`config.mk`:
```
export PLATFORM = asap7
export DESIGN_NAME = soc_ram_ctrl_flat
export DESIGN_NICKNAME = d
export VERILOG_FILES = /design/src/rtl/soc_ram_ctrl_if.sv /design/src/rtl/soc_ram_ctrl.sv /design/src/flat_wrapper.sv
export SDC_FILE = /design/constraint.sdc
export NUM_CORES = 1
export LEC_CHECK = 0
export BUFFER_PORTS_ARGS = -buffer_cell BUFx4_ASAP7_75t_R
export CAP_MARGIN = 30
export CORE_MARGIN = 1.2
export CORE_UTILIZATION = 28
export CORNER = TC
export CTS_CLUSTER_DIAMETER = 20
export DETAILED_ROUTE_END_ITERATION = 12
export PLACE_DENSITY = 0.86
export SYNTH_ARGS = -nofsm -noshare
export SYNTH_HDL_FRONTEND = slang
export SYNTH_SLANG_ARGS = --single-unit
```
`constraint.sdc`:
```
# times in ps, capacitances in fF
create_clock -name clk_i -period 380 [get_ports clk_i]
set_clock_uncertainty 5 [all_clocks]
set_input_delay 19 -clock clk_i [delete_from_list [all_inputs] [get_ports clk_i]]
set_output_delay 19 -clock clk_i [all_outputs]
set_load 2 [all_outputs]
```
`src/rtl/soc_ram_ctrl_if.sv`:
```
// Request/response bus between a client (CPU LSU, DMA) and soc_ram_ctrl.
// master = client side, slave = controller side.
interface soc_ram_ctrl_if #(
    parameter int ADDR_WIDTH = 8,
    parameter int WORD_WIDTH = 16
);
    logic                  req_valid;
    logic                  req_ready;
    logic                  req_write;
    logic [ADDR_WIDTH-1:0] req_addr;
    logic [WORD_WIDTH-1:0] req_mask;
    logic [WORD_WIDTH-1:0] req_data;
    logic                  rsp_valid;
    logic                  rsp_ready;
    logic [WORD_WIDTH-1:0] rsp_data;

    modport master (
        output req_valid, req_write, req_addr, req_mask, req_data, rsp_ready,
        input  req_ready, rsp_valid, rsp_data
    );

    modport slave (
        input  req_valid, req_write, req_addr, req_mask, req_data, rsp_ready,
        output req_ready, rsp_valid, rsp_data
    );
endinterface

```
`src/rtl/soc_ram_ctrl.sv`:
```
// soc_ram_ctrl: single-port word-RAM initiator.
// Turns a valid/ready request stream into sel/read/write/addr/mask/data RAM
// commands. Writes are posted; reads are serialised (one in flight) and the
// response is taken straight from the RAM read port, which holds its word
// until the next read strobe.
// Optional build macro SOC_RAM_CTRL_INIT_EN: after reset the controller
// zero-fills the whole RAM before accepting requests.
module soc_ram_ctrl #(
    parameter int VECTOR_LENGTH = 256,
    parameter int WORD_WIDTH    = 16,
    parameter int ADDR_WIDTH    = $clog2(VECTOR_LENGTH)
) (
    input  logic                  clk_i,
    input  logic                  rstn_i,
    soc_ram_ctrl_if.slave         bus,
    output logic                  init_done_o,
    output logic                  ram_sel_o,
    output logic                  ram_read_o,
    output logic                  ram_write_o,
    output logic [ADDR_WIDTH-1:0] ram_addr_o,
    output logic [WORD_WIDTH-1:0] ram_mask_o,
    output logic [WORD_WIDTH-1:0] ram_data_o,
    input  logic [WORD_WIDTH-1:0] ram_data_i
);

`ifdef SOC_RAM_CTRL_INIT_EN
    localparam logic [1:0] ST_INIT = 2'd0;
`endif
    localparam logic [1:0] ST_IDLE    = 2'd1;
    localparam logic [1:0] ST_RD_PEND = 2'd2;

    logic [1:0] state_r;
    logic [1:0] state_nxt_s;
    logic       req_ready_s;
    logic       accept_s;
    logic       init_done_r;

`ifdef SOC_RAM_CTRL_INIT_EN
    localparam logic [ADDR_WIDTH-1:0] INIT_LAST = ADDR_WIDTH'(VECTOR_LENGTH - 1);
    logic [ADDR_WIDTH-1:0] init_cnt_r;
`endif

    // Request ready: free in IDLE, or in RD_PEND when the pending response is consumed now.
    always_comb begin
        req_ready_s = 1'b0;
        if (!rstn_i) begin
            req_ready_s = 1'b0;
        end else if (state_r == ST_IDLE) begin
            req_ready_s = 1'b1;
        end else if (state_r == ST_RD_PEND) begin
            req_ready_s = bus.rsp_ready;
        end else begin
            req_ready_s = 1'b0;
        end
    end

    assign accept_s      = bus.req_valid && req_ready_s;
    assign bus.req_ready = req_ready_s;

    // Next-state logic.
    always_comb begin
        state_nxt_s = state_r;
        case (state_r)
            ST_IDLE: begin
                if (accept_s && !bus.req_write) begin
                    state_nxt_s = ST_RD_PEND;
                end else begin
                    state_nxt_s = ST_IDLE;
                end
            end
            ST_RD_PEND: begin
                if (accept_s) begin
                    state_nxt_s = bus.req_write ? ST_IDLE : ST_RD_PEND;
                end else if (bus.rsp_ready) begin
                    state_nxt_s = ST_IDLE;
                end else begin
                    state_nxt_s = ST_RD_PEND;
                end
            end
`ifdef SOC_RAM_CTRL_INIT_EN
            ST_INIT: begin
                if (init_cnt_r == INIT_LAST) begin
                    state_nxt_s = ST_IDLE;
                end else begin
                    state_nxt_s = ST_INIT;
                end
            end
`endif
            default: state_nxt_s = ST_IDLE;
        endcase
    end

    // State register; reset drops any pending read immediately.
    always_ff @(posedge clk_i or negedge rstn_i) begin
        if (!rstn_i) begin
`ifdef SOC_RAM_CTRL_INIT_EN
            state_r <= ST_INIT;
`else
            state_r <= ST_IDLE;
`endif
        end else begin
            state_r <= state_nxt_s;
        end
    end

`ifdef SOC_RAM_CTRL_INIT_EN
    // Zero-fill address counter, advances once per INIT cycle.
    always_ff @(posedge clk_i or negedge rstn_i) begin
        if (!rstn_i) begin
            init_cnt_r <= '0;
        end else if (state_r == ST_INIT) begin
            init_cnt_r <= init_cnt_r + ADDR_WIDTH'(1);
        end else begin
            init_cnt_r <= init_cnt_r;
        end
    end

    // Init-done flag, raised in the cycle after the last zero-fill write.
    always_ff @(posedge clk_i or negedge rstn_i) begin
        if (!rstn_i) begin
            init_done_r <= 1'b0;
        end else if ((state_r == ST_INIT) && (init_cnt_r == INIT_LAST)) begin
            init_done_r <= 1'b1;
        end else begin
            init_done_r <= init_done_r;
        end
    end
`else
    // Without zero-fill the controller is ready from the first edge after reset.
    always_ff @(posedge clk_i or negedge rstn_i) begin
        if (!rstn_i) begin
            init_done_r <= 1'b0;
        end else begin
            init_done_r <= 1'b1;
        end
    end
`endif

    assign init_done_o = init_done_r;

    // RAM command drive: zero-fill during INIT, otherwise same-cycle request pass-through.
    always_comb begin
        ram_sel_o   = 1'b0;
        ram_read_o  = 1'b0;
        ram_write_o = 1'b0;
        ram_addr_o  = bus.req_addr;
        ram_mask_o  = bus.req_mask;
        ram_data_o  = bus.req_data;
`ifdef SOC_RAM_CTRL_INIT_EN
        if (rstn_i && (state_r == ST_INIT)) begin
            ram_sel_o   = 1'b1;
            ram_write_o = 1'b1;
            ram_read_o  = 1'b0;
            ram_addr_o  = init_cnt_r;
            ram_mask_o  = '0;
            ram_data_o  = '0;
        end else
`endif
        if (accept_s) begin
            ram_sel_o   = 1'b1;
            ram_write_o = bus.req_write;
            ram_read_o  = !bus.req_write;
        end else begin
            ram_sel_o   = 1'b0;
            ram_write_o = 1'b0;
            ram_read_o  = 1'b0;
        end
    end

    // Response channel: the RAM holds its read word, so it is forwarded directly.
    always_comb begin
        bus.rsp_valid = 1'b0;
        bus.rsp_data  = '0;
        if (state_r == ST_RD_PEND) begin
            bus.rsp_valid = 1'b1;
            bus.rsp_data  = ram_data_i;
        end else begin
            bus.rsp_valid = 1'b0;
            bus.rsp_data  = '0;
        end
    end

endmodule

```
`src/flat_wrapper.sv`:
```
// flat-port wrapper written by rule: the top's interface ports become plain ports
module soc_ram_ctrl_flat 
#(
    parameter int VECTOR_LENGTH = 256,
    parameter int WORD_WIDTH    = 16,
    parameter int ADDR_WIDTH    = $clog2(VECTOR_LENGTH)
)
  (clk_i, rstn_i, init_done_o, ram_sel_o, ram_read_o, ram_write_o, ram_addr_o, ram_mask_o, ram_data_o, ram_data_i, bus_req_valid, bus_req_write, bus_req_addr, bus_req_mask, bus_req_data, bus_rsp_ready, bus_req_ready, bus_rsp_valid, bus_rsp_data);
  soc_ram_ctrl_if #(.ADDR_WIDTH(ADDR_WIDTH), .WORD_WIDTH(WORD_WIDTH)) bus_i ();
  input  logic clk_i;
  input  logic rstn_i;
  output logic init_done_o;
  output logic ram_sel_o;
  output logic ram_read_o;
  output logic ram_write_o;
  output logic [ADDR_WIDTH-1:0] ram_addr_o;
  output logic [WORD_WIDTH-1:0] ram_mask_o;
  output logic [WORD_WIDTH-1:0] ram_data_o;
  input  logic [WORD_WIDTH-1:0] ram_data_i;
  input wire logic [$bits(bus_i.req_valid)-1:0] bus_req_valid;
  input wire logic [$bits(bus_i.req_write)-1:0] bus_req_write;
  input wire logic [$bits(bus_i.req_addr)-1:0] bus_req_addr;
  input wire logic [$bits(bus_i.req_mask)-1:0] bus_req_mask;
  input wire logic [$bits(bus_i.req_data)-1:0] bus_req_data;
  input wire logic [$bits(bus_i.rsp_ready)-1:0] bus_rsp_ready;
  output wire logic [$bits(bus_i.req_ready)-1:0] bus_req_ready;
  output wire logic [$bits(bus_i.rsp_valid)-1:0] bus_rsp_valid;
  output wire logic [$bits(bus_i.rsp_data)-1:0] bus_rsp_data;
  assign bus_i.req_valid = bus_req_valid;
  assign bus_i.req_write = bus_req_write;
  assign bus_i.req_addr = bus_req_addr;
  assign bus_i.req_mask = bus_req_mask;
  assign bus_i.req_data = bus_req_data;
  assign bus_i.rsp_ready = bus_rsp_ready;
  assign bus_req_ready = bus_i.req_ready;
  assign bus_rsp_valid = bus_i.rsp_valid;
  assign bus_rsp_data = bus_i.rsp_data;
  soc_ram_ctrl #(.VECTOR_LENGTH(VECTOR_LENGTH), .WORD_WIDTH(WORD_WIDTH), .ADDR_WIDTH(ADDR_WIDTH)) u_core (.clk_i(clk_i), .rstn_i(rstn_i), .bus(bus_i), .init_done_o(init_done_o), .ram_sel_o(ram_sel_o), .ram_read_o(ram_read_o), .ram_write_o(ram_write_o), .ram_addr_o(ram_addr_o), .ram_mask_o(ram_mask_o), .ram_data_o(ram_data_o), .ram_data_i(ram_data_i));
endmodule
```
* Yosys cells after proc, flatten, opt, wreduce, memory -nomap -nowiden
Cells that the tools add are included.
** Word-level totals
- Bits in registers :: 3
** Operators by class
- Reduce and logical (&&, ||, !) cells :: 3
- Multiplexer cells :: 13
- Equal/unequal tests :: 2
** Operator list (number)
- 16-bit two-way mux :: 1
- 2-bit two-way mux :: 4
- 1-bit two-way mux :: 7
- 2-bit one-hot mux with 2 select lines :: 1
- 2-bit by 1-bit == test with 1-bit output, second input constant :: 1
- 2-bit == test, second input constant :: 1
- 1-bit logical AND :: 2
- 1-bit logical NOT :: 1

* Logic depth before layout (Yosys ltp)
Gate-level depths: netlist of run 1.
- Depth after elaboration :: 8
- Gate-level depth with buffers :: 3

* Worst setup path before layout of run 1
Ideal clock, no wire load.
- Path kind :: flip-flop to output port
- From :: register u_core.state_r[1]
- To :: output port ram_sel_o
- Slack :: 197.9 ps
- Arrival time :: 158.1 ps
- Cell stages (with the launch flop) :: 4
- Buffers on the path :: 0
- Required time :: 356.0 ps
- Cell sequence :: DFFASRHQNx1 INVx4 AND3x2 OA211x2
** Between the ends
- Word-level cells in the longest chain between the ends :: 6
- Elaborated cells between the ends (all ways) :: 7
** Ends and longest elaborated chain
- start: declaration :: RTL line soc_ram_ctrl.sv:32 : logic [1:0] state_r;
- start signal: assignment :: RTL line soc_ram_ctrl.sv:102 : state_r <= state_nxt_s;
- 2-bit == test :: RTL line soc_ram_ctrl.sv:50 : end else if (state_r == ST_RD_PEND) begin
- 1-bit two-way mux :: RTL line soc_ram_ctrl.sv:50
- 1-bit two-way mux (*) :: RTL line soc_ram_ctrl.sv:48 : end else if (state_r == ST_IDLE) begin
- 1-bit two-way mux (*) :: RTL line soc_ram_ctrl.sv:46 : if (!rstn_i) begin
- 1-bit logical AND (*) :: RTL line soc_ram_ctrl.sv:57 : assign accept_s = bus.req_valid && req_ready_s;
- 1-bit two-way mux (*) :: RTL line soc_ram_ctrl.sv:159 : if (accept_s) begin
- end: declaration :: RTL line flat_wrapper.sv:13 : output logic ram_sel_o;
Mark *: on every way between the ends. The rest lies on a longest branch, timed or not.

* Worst setup path after layout of run 1
- From :: register u_core.state_r[0]
- To :: output port ram_sel_o
The elaborated chain is that of the path after synthesis.

==> out/results.tsv, run 1 <==
metric	value	unit
unrepaired setup endpoints after global routing	no	
final cycle utilization of the critical path	74.8	%
GRT Residual Overflow	0	
Iteration-0 DRC Markers	6	
Cell Chain, Critical Path	NOR2x1 -> OA211x2 -> BUFx4	
number of nets at the end of the flow	151	
proportion of power drawn by the clock network	40.6	%
Sw Pwr	0.0109	mW
Ys Warns	1	
synthesized instance count	80	
min cycle time layout	284	ps
proportion of layout cells with a drive suffix above 1	62.9	%
fraction of power consumed by combinational cells	35.9	%
share of the yosys chip area belonging to registers	15.3	%
Leakage Power	11.0	nW
CP Max Fanout	20	
normalized max-slew margin	55.3	%
number of maximum-capacitance constraint violations	0	
Fin. Hold Viols	0	
y dimension of the die	7.55	um
clk sink count	3	
sequential fraction of design power	23.5	%
cts repair resizes	0	
reg-to-reg critical path startpoint	u_core.state_r[0]	
root buf cell	BUFx2	
number of hold buffers added after cts	3	
CTS max path bufs	2	
cell family with most CP delay	flip-flops	
overall via count from detail_route	648	
critical path type	register to output pin	
number of buffer cells added on primary ports	42	
IR Drop Worst-Case VDD	0.00120	V
diode insertion count for antenna repair	0	
final WL	206	um
Post-route DRC	0	
path category of the worst min-delay check	input port to async pin	
H-tree level count	1	
TritonCTS clock tree	done	
setup violators final	0	
Clock Pin Slew Worst Setup and Hold Paths	10	ps
Power Dens Cells	3710	nW/um2
library cell contributing the largest single delay on the critical path	DFFASRHQNx1	
Avg Inst Size Synth	0.0930	um2
starting density of the core	30.1	%
top cell type by total area after synthesis	BUFx2	
I/O pins	123	
standard-cell row count	18	
cell internal power dissipation	0.0269	mW
# fillers	132	
Yosys cell types	16	
switching share of power	28.8	%
half-perimeter wire length after detailed placement	183	um
leading cell type in the layout, fill and taps excluded	BUFx4	
number of global-route vias before repair	606	
Die Width	7.55	um
routability congestion estimate	0.461	
setup slack, reg-to-reg	151	ps
core region area	24.7	um2
highest-count cells in the layout ignoring fill and taps	42 x BUFx4, 17 x AND3x1, 7 x BUFx2	
worst reg2reg endpoint	u_core.state_r[1]	
TNS Setup	0	ps
number of max-slew violations in the final report	0	
count of TritonRoute iterations in the first routing pass	2	
crit-path max cell delay	117	ps
pin count of the biggest net entering global routing	21	
fraction of the core area covered by cells at the end of the flow	41.3	%
logic depth of the worst register-to-register path	3	
Fmax achieved	3520	MHz
All-Layer GR Usage	4.25	%
floorplan die area	57.0	um2
Critical Path End Type	output pin	
slew of the pin with the lowest slew margin	143	ps
run status	finished, final reports clean	
average vias per placed instance	5.18	
Post-DRT Antenna Nets	0	
WP data required	356	ps
wire length of the first global-routing pass	302	um
post-synthesis instance area	7.44	um2
number of post-CTS setup repair buffers	0	
synthesized flop and latch total	3	
Data arrival, critical path	260	ps
TritonCTS Buffers	3	
wire length per cell after detailed routing	1.65	um
layout overhead on the synthesized area	36.9	%
cells taking the most area after synthesis	BUFx2 39%, AND3x1 20%, DFFASRHQNx1 15%	
Synth top area share	39.2	%
latest clock arrival within the worst-skew pair	34	ps
startpoint kind of the worst setup timing path	register	
count of buffer and inverter cells on the critical path	1	
[worst reg2reg max path: cells and delay by family (launching register included)]
family                    cells  stage delay [ps]
AOI/OAI and AO/OA             1               10
and+or+nand+nor               1               38
xor gates and xnor gates      1               42
DFF                           1              113
[metal layers]
layer  track usage [%]  wire, um  up-vias
M7                   0         0        -
M4                4.45        52       63
M5                3.38        25       12
M2                7.97        66      273
M3                5.49        60       70
M1                   -         -      230
M6               0.773         1        0
[flip-flops by register name, summed over array words and instances, names as in the netlist]
signal,flops
u_core.init_done_o,1
u_core.state_r,2
[power groups by stage]
| stage | Combinational [mW] | Sequential (mW) | Clock, mW |
|---|---|---|---|
| after floorplan | 0.0166 | 0.00826 | 0 |
| after global placement | 0.0131 | 0.00898 | 0 |
| after detailed placement | 0.0132 | 0.00901 | 0 |
| after CTS | 0.0137 | 0.00889 | 0.0154 |
| after global routing | 0.0142 | 0.00895 | 0.0163 |
| final | 0.0135 | 0.00889 | 0.0154 |
[layout make-up]
class / instances / area [um2] / share of cell area [%]
Timing Repair Buffer: 45 / 4.51 / 44.3
Tap cell: 36 / 1.05 / 10.3
Multi-Input combinational cell: 30 / 2.84 / 27.9
Inverter: 3 / 0.175 / 1.72
Clock buffer: 4 / 0.292 / 2.87
Sequential cell: 3 / 1.14 / 11.2
Tie cell: 4 / 0.175 / 1.72
[through the flow]
stage	hold WS, ps	total power [mW]	cells	cell area (um2)	setup slack [ps]
floorplan	-12.7	0.0248	83	7.57	198
global placement	14.3	0.0221	118	9.67	137
detailed placement	14.5	0.0222	118	9.67	133
CTS	12.5	0.0380	125	10.2	95.5
global route	12.3	0.0395	125	10.2	85.8
finish	12.2	0.0378	125	10.2	95.6
[worst max path at each step]
stage                            startpoint         to  slack (ps)  cells past startpoint
after floorplan           u_core.state_r[1]  ram_sel_o         198                      3
after global placement    u_core.state_r[0]  ram_sel_o         137                      3
after detailed placement  u_core.state_r[0]  ram_sel_o         133                      3
after CTS                 u_core.state_r[0]  ram_sel_o          95                      3
after global routing      u_core.state_r[0]  ram_sel_o          86                      3
final                     u_core.state_r[0]  ram_sel_o          96                      3
[synth_stat cells]
master,n
AND3x1,17
AND3x2,1
BUFx2,40
BUFx3,2
BUFx6f,1
DFFASRHQNx1,3
INVx1,2
INVx4,1
NAND2x1,2
NOR2x1,2
OA211x2,1
OA21x2,4
OAI21x1,1
OR3x1,1
TIEHIx1,1
XNOR2x1,1
[kinds of logic (layout without fill, tap and decap cells)]
kind of cell | Yosys count | after routing | share of synthesized area, %
other | 1 | 4 | 0.588
XOR/XNOR | 1 | 1 | 2.35
flip-flops | 3 | 3 | 15.3
AND/OR/NAND/NOR | 23 | 23 | 27.3
AO/OA/AOI/OAI | 6 | 6 | 8.63
buffers and inverters | 46 | 52 | 45.9
Note: power is estimated with default switching activity, not from simulation.
==> run 2, diff against run 1 <==
CORE_UTILIZATION = 26   (was 28)
PLACE_DENSITY = 0.81   (was 0.86)
clock period = 270 ps   (was 380 ps; I/O delays follow)
==> out/results.tsv, run 2 (same netlist as run 1, synthesis figures left out) <==
metric	value	unit	change
fraction of the core area covered by cells at the end of the flow	38.0	%	was 41.3%
TritonCTS clock tree	done		unchanged
average vias per placed instance	4.99		was 5.18
layout overhead on the synthesized area	38.8	%	was 36.9%
final cycle utilization of the critical path	93.1	%	
number of buffer cells added on primary ports	42		unchanged
Clock Pin Slew Worst Setup and Hold Paths	10	ps	about the same
GR M4 Demand/Resource	3.92	%	was 4.45%
routing usage on M3	5.56	%	was 5.49%
Fmax achieved	3980	MHz	
Post-route DRC	0		unchanged
Die Width	7.75	um	was 7.55 um
Data arrival, critical path	233	ps	was 260 ps
latest clock arrival within the worst-skew pair	35	ps	was 34 ps
core region area	27.1	um2	was 24.7 um2
TNS Setup	0	ps	unchanged
post-route standard cell area excluding fillers	10.3	um2	was 10.2 um2
Placement Cell Area	9.81	um2	was 9.67 um2
Leakage Power	11.1	nW	was 11.0 nW
final WL	223	um	was 206 um
min cycle time layout	251	ps	
highest-count cells in the layout ignoring fill and taps	42 x BUFx4, 17 x AND3x1, 7 x BUFx2		unchanged
CP Max Fanout	19		was 20
pin count of the biggest net entering global routing	20		was 21
standard-cell row count	19		was 18
I/O pins	123		unchanged
global route hottest layer	M2		unchanged
proportion of layout cells with a drive suffix above 1	63.3	%	was 62.9%
register ranked first by flip-flop count	u_core.state_r		unchanged
H-tree level count	1		unchanged
unrepaired setup endpoints after global routing	no		unchanged
wire length of the first global-routing pass	316	um	was 302 um
TritonCTS Buffers	3		unchanged
number of max-slew violations in the final report	0		unchanged
diode insertion count for antenna repair	0		unchanged
number of nets at the end of the flow	152		was 151
All-Layer GR Usage	4.33	%	was 4.25%
Iteration-0 DRC Markers	7		was 6
number of flip-flops in the largest register	2		unchanged
GRT Residual Overflow	0		unchanged
overall via count from detail_route	639		was 648
root buf cell	BUFx2		unchanged
IR Drop Worst-Case VDD	0.00182	V	was 0.00120 V
routability congestion estimate	0.451		was 0.461
slew of the pin with the lowest slew margin	83.9	ps	was 143 ps
GR Util M2	9.19	%	was 7.97%
critical path type	register to output pin		unchanged
half-perimeter wire length after detailed placement	196	um	was 183 um
clk sink count	3		unchanged
CTS max path bufs	2		unchanged
Worst Hold Margin	7.00	ps	was 12.2 ps
WP data required	252	ps	was 356 ps
count of TritonRoute iterations in the first routing pass	2		unchanged
Post-DRT Antenna Nets	0		unchanged
y dimension of the die	7.75	um	was 7.55 um
number of maximum-capacitance constraint violations	0		unchanged
number of global-route vias before repair	596		was 606
Critical Path End Type	output pin		unchanged
setup slack, reg-to-reg	67	ps	was 151 ps
number of post-CTS setup repair buffers	0		unchanged
wire length per cell after detailed routing	1.74	um	was 1.65 um
startpoint kind of the worst setup timing path	register		unchanged
Fin. Hold Viols	0		unchanged
run status	finished, final reports clean		unchanged
normalized max-slew margin	73.8	%	was 55.3%
leading cell type in the layout, fill and taps excluded	BUFx4		unchanged
setup violators final	0		unchanged
floorplan die area	60.0	um2	was 57.0 um2
path category of the worst min-delay check	input port to async pin		unchanged
starting density of the core	27.4	%	was 30.1%
Power Dens Cells	5220	nW/um2	was 3710 nW/um2
-- run 2: worst paths after layout --
kind                                   start                  to  depth (start not counted)
setup reg to reg           u_core.state_r[0]   u_core.state_r[0]                          3
min in group clk_i             bus_rsp_ready   u_core.state_r[1]                          3
setup / recovery           u_core.state_r[1]           ram_sel_o                          4
hold reg to reg            u_core.state_r[1]   u_core.state_r[1]                          3
hold / removal                        rstn_i  u_core.init_done_o                          3
max in group asynchronous             rstn_i   u_core.state_r[0]                          3
-- run 2: area by class of cell --
type,instances,area [um2]
clock buffer,4,0.292
fill,152,16.8
inverter,3,0.175
multi-input combinational,30,2.84
sequential,3,1.14
tap,38,1.11
tie,4,0.175
timing repair buffer,46,4.59
-- run 2: layer usage --
layer / up-vias / part of all wire (%) / wire (um)
M6: 0 / 0 / 0
M3: 68 / 29 / 65
M5: 8 / 11 / 24
M7: - / 0 / 0
M4: 75 / 26 / 57
M2: 256 / 34 / 75
M1: 232 / - / -
-- run 2: repair_timing --
| action | in CTS | in global routing |
|---|---|---|
| hold endpoints to repair | 4 | 0 |
| endpoints found under the setup margin | 0 | 0 |
| gates resized for setup | 0 | 0 |
| hold buffers | 3 | 0 |
-- run 2: through the flow --
stage / instances / worst slack, ps / power (mW)
4_1_cts: 128 / 18.6 / 0.0548
6_report: 128 / 18.5 / 0.0539
3_3_place_gp: 121 / 60.5 / 0.0314
2_1_floorplan: 83 / 93.4 / 0.0349
3_5_place_dp: 121 / 57.9 / 0.0316
5_1_grt: 128 / 9.35 / 0.0569
-- run 2: report_power, final --
part	switching [mW]	internal [mW]
Sequential	0.00109	0.0108
Combinational	0.00756	0.0125
Clock	0.00713	0.0147
Total	0.0158	0.0381
-- run 2: critical path, stage by stage, from the launching register on --
cell	delay, ps
DFFASRHQNx1	74
INVx4	31
AND3x2	39
OA211x2	28
BUFx4	25
==> run 3, diff against run 2 <==
ABC_AREA = 1   (was not set)
CORE_UTILIZATION = 27   (was 26)
==> out/results.tsv, run 3 <==
metric	value	unit	change
switching share of power	41.7	%	was 29.3%
Cell Chain, Critical Path	XNOR2x1 -> NOR2x2 -> AND3x1 -> BUFx4		was INVx4 -> AND3x2 -> OA211x2 -> BUFx4
cell internal power dissipation	0.0647	mW	was 0.0381 mW
IR Drop Worst-Case VDD	0.00446	V	was 0.00182 V
setup violators final	0		unchanged
half-perimeter wire length after detailed placement	196	um	about the same
Post-DRT Antenna Nets	0		unchanged
count of placed standard cells including taps	125		was 121
share of the yosys chip area belonging to registers	14.3	%	was 15.3%
H-tree level count	1		unchanged
Yosys cell types	16		unchanged
final cycle utilization of the critical path	92.1	%	was 93.1%
latest clock arrival within the worst-skew pair	34	ps	was 35 ps
Data arrival, critical path	230	ps	was 233 ps
floorplan die area	61.2	um2	was 60.0 um2
wire length of the first global-routing pass	316	um	unchanged
Synth top cells by count	42 x BUFx2, 19 x AND3x1, 6 x INVx1		was 40 x BUFx2, 17 x AND3x1, 4 x OA21x2
synthesized flop and latch total	3		unchanged
proportion of layout cells with a drive suffix above 1	60.2	%	was 63.3%
number of post-CTS setup repair buffers	0		unchanged
critical path type	register to output pin		unchanged
TritonCTS clock tree	done		unchanged
Synth top area share	38.5	%	was 39.2%
clk sink count	3		unchanged
main flop type after synthesis	DFFASRHQNx1		unchanged
Setup WS pre-CTS	41.0	ps	was 57.9 ps
Post-route DRC	0		unchanged
pin count of the biggest net entering global routing	17		was 20
Avg Inst Size Synth	0.0946	um2	was 0.0930 um2
WP data required	252	ps	about the same
TritonCTS Buffers	3		unchanged
highest-count cells in the layout ignoring fill and taps	42 x BUFx4, 19 x AND3x1, 6 x BUFx2		was 42 x BUFx4, 17 x AND3x1, 7 x BUFx2
number of max-slew violations in the final report	0		unchanged
number of buffer cells added on primary ports	42		unchanged
proportion of power drawn by the clock network	19.0	%	was 40.6%
path category of the worst min-delay check	input port to async pin		unchanged
leading cell type in the layout, fill and taps excluded	BUFx4		unchanged
top cell type by total area after synthesis	BUFx2		unchanged
Clock Pin Slew Worst Setup and Hold Paths	9	ps	was 10 ps
cell family with most CP delay	flip-flops		unchanged
Power Dens Cells	10300	nW/um2	was 5220 nW/um2
routability congestion estimate	0.494		was 0.451
starting density of the core	29.0	%	was 27.4%
fraction of power consumed by combinational cells	63.2	%	was 37.2%
Fmax achieved	4020	MHz	was 3980 MHz
Fin. Hold Viols	0		unchanged
worst reg2reg endpoint	u_core.state_r[0]		unchanged
synthesized instance count	84		was 80
unrepaired setup endpoints after global routing	no		unchanged
CP Max Fanout	5		was 19
number of flip-flops in the largest register	2		unchanged
count of buffer and inverter cells on the critical path	1		was 2
slew of the pin with the lowest slew margin	65.5	ps	was 83.9 ps
final WL	219	um	was 223 um
count of TritonRoute iterations in the first routing pass	2		unchanged
run status	finished, final reports clean		unchanged
sequential fraction of design power	17.8	%	was 22.1%
total power of the final layout	0.111	mW	was 0.0539 mW
root buf cell	BUFx2		unchanged
library cell with the highest instance count after synthesis	BUFx2		unchanged
library cell contributing the largest single delay on the critical path	DFFASRHQNx1		unchanged
Iteration-0 DRC Markers	8		was 7
post-synthesis instance area	7.95	um2	was 7.44 um2
number of maximum-capacitance constraint violations	0		unchanged
final worst-path setup slack	21.4	ps	was 18.5 ps
standard-cell row count	19		unchanged
core region area	27.4	um2	was 27.1 um2
layout overhead on the synthesized area	36.0	%	was 38.8%
setup slack, reg-to-reg	58	ps	was 67 ps
All-Layer GR Usage	4.24	%	was 4.33%
fraction of registers with async set or reset after synthesis	100	%	unchanged
register ranked first by flip-flop count	u_core.state_r		unchanged
number of global-route vias before repair	631		was 596
startpoint kind of the worst setup timing path	register		unchanged
number of nets at the end of the flow	155		was 152
crit-path max cell delay	83	ps	was 74 ps
Ys Warns	1		unchanged
logic depth of the worst register-to-register path	5		was 3
normalized max-slew margin	79.5	%	was 73.8%
Leakage Power	10.9	nW	was 11.1 nW
Post-Layout Cell Count	131		was 128
Critical Path End Type	output pin		unchanged
Worst Hold Margin	5.23	ps	was 7.00 ps
# fillers	141		was 152
reg-to-reg critical path startpoint	u_core.state_r[1]		was u_core.state_r[0]
TNS Setup	0	ps	unchanged
average vias per placed instance	4.88		was 4.99
y dimension of the die	7.82	um	was 7.75 um
min cycle time layout	249	ps	was 251 ps
diode insertion count for antenna repair	0		unchanged
GRT Residual Overflow	0		unchanged
wire length per cell after detailed routing	1.67	um	was 1.74 um
cells taking the most area after synthesis	BUFx2 39%, AND3x1 21%, DFFASRHQNx1 14%		was BUFx2 39%, AND3x1 20%, DFFASRHQNx1 15%
CTS max path bufs	2		unchanged
I/O pins	123		unchanged
overall via count from detail_route	639		unchanged
Sw Pwr	0.0462	mW	was 0.0158 mW
Die Width	7.82	um	was 7.75 um
[run 3: how the worst max path moves through the flow]
stage	from	end	cells past startpoint
2_1_floorplan	u_core.state_r[1]	bus_rsp_data[10]	3
3_3_place_gp	u_core.state_r[1]	bus_rsp_data[15]	3
3_5_place_dp	u_core.state_r[1]	bus_rsp_data[7]	3
4_1_cts	u_core.state_r[1]	bus_rsp_data[7]	3
5_1_grt	u_core.state_r[1]	ram_read_o	4
6_report	u_core.state_r[1]	ram_write_o	4
[run 3: worst min-delay path, cell delays in order]
cell and delay, ps:
BUFx2 13, BUFx4 22, BUFx2 21
[run 3: logic make-up after synthesis]
family	Yosys count	share of synthesized area (%)
compound gates	4	8.62
xor+xnor	2	4.22
buf+inv	50	44.4
flops	3	14.3
other cells	1	0.550
simple gates	24	27.9
[run 3: final cells by class]
type	instances	area, um2	area share, %
multi-input cells	30	3.24	30.0
clock buffers	4	0.292	2.70
well taps	38	1.11	10.3
inverters	7	0.335	3.10
flip-flops and latches	3	1.14	10.5
tie cells	4	0.175	1.62
repair buffers	45	4.52	41.8
[run 3: repair_timing]
action | CTS | global route
hold buffers | 2 | 0
hold endpoints to repair | 3 | 0
resized for setup | 0 | 1
endpoints found under the setup margin | 0 | 16
[run 3: through the flow]
step / area, um2 / util, %
finish: 10.8 / 39.4
global route: 10.8 / 39.4
CTS: 10.8 / 39.3
detailed placement: 10.4 / 37.7
global placement: 10.4 / 37.7
floorplan: 8.08 / -
[run 3: layer usage]
| layer | part of all wire (%) | routed length [um] | GRT usage (%) |
|---|---|---|---|
| M2 | 33 | 73 | 8.45 |
| M3 | 31 | 68 | 6.17 |
| M4 | 25 | 54 | 3.44 |
| M5 | 10 | 22 | 3.11 |
| M6 | 0 | 0 | 0.425 |
| M7 | 0 | 0 | 0 |
[run 3: power groups by stage]
stage / combinational (mW) / sequential [mW] / clock, mW
finish: 0.0701 / 0.0197 / 0.0211
CTS: 0.0707 / 0.0196 / 0.0213
floorplan: 0.0658 / 0.0181 / 0
global placement: 0.0692 / 0.0195 / 0
global route: 0.0744 / 0.0200 / 0.0226
detailed placement: 0.0699 / 0.0198 / 0
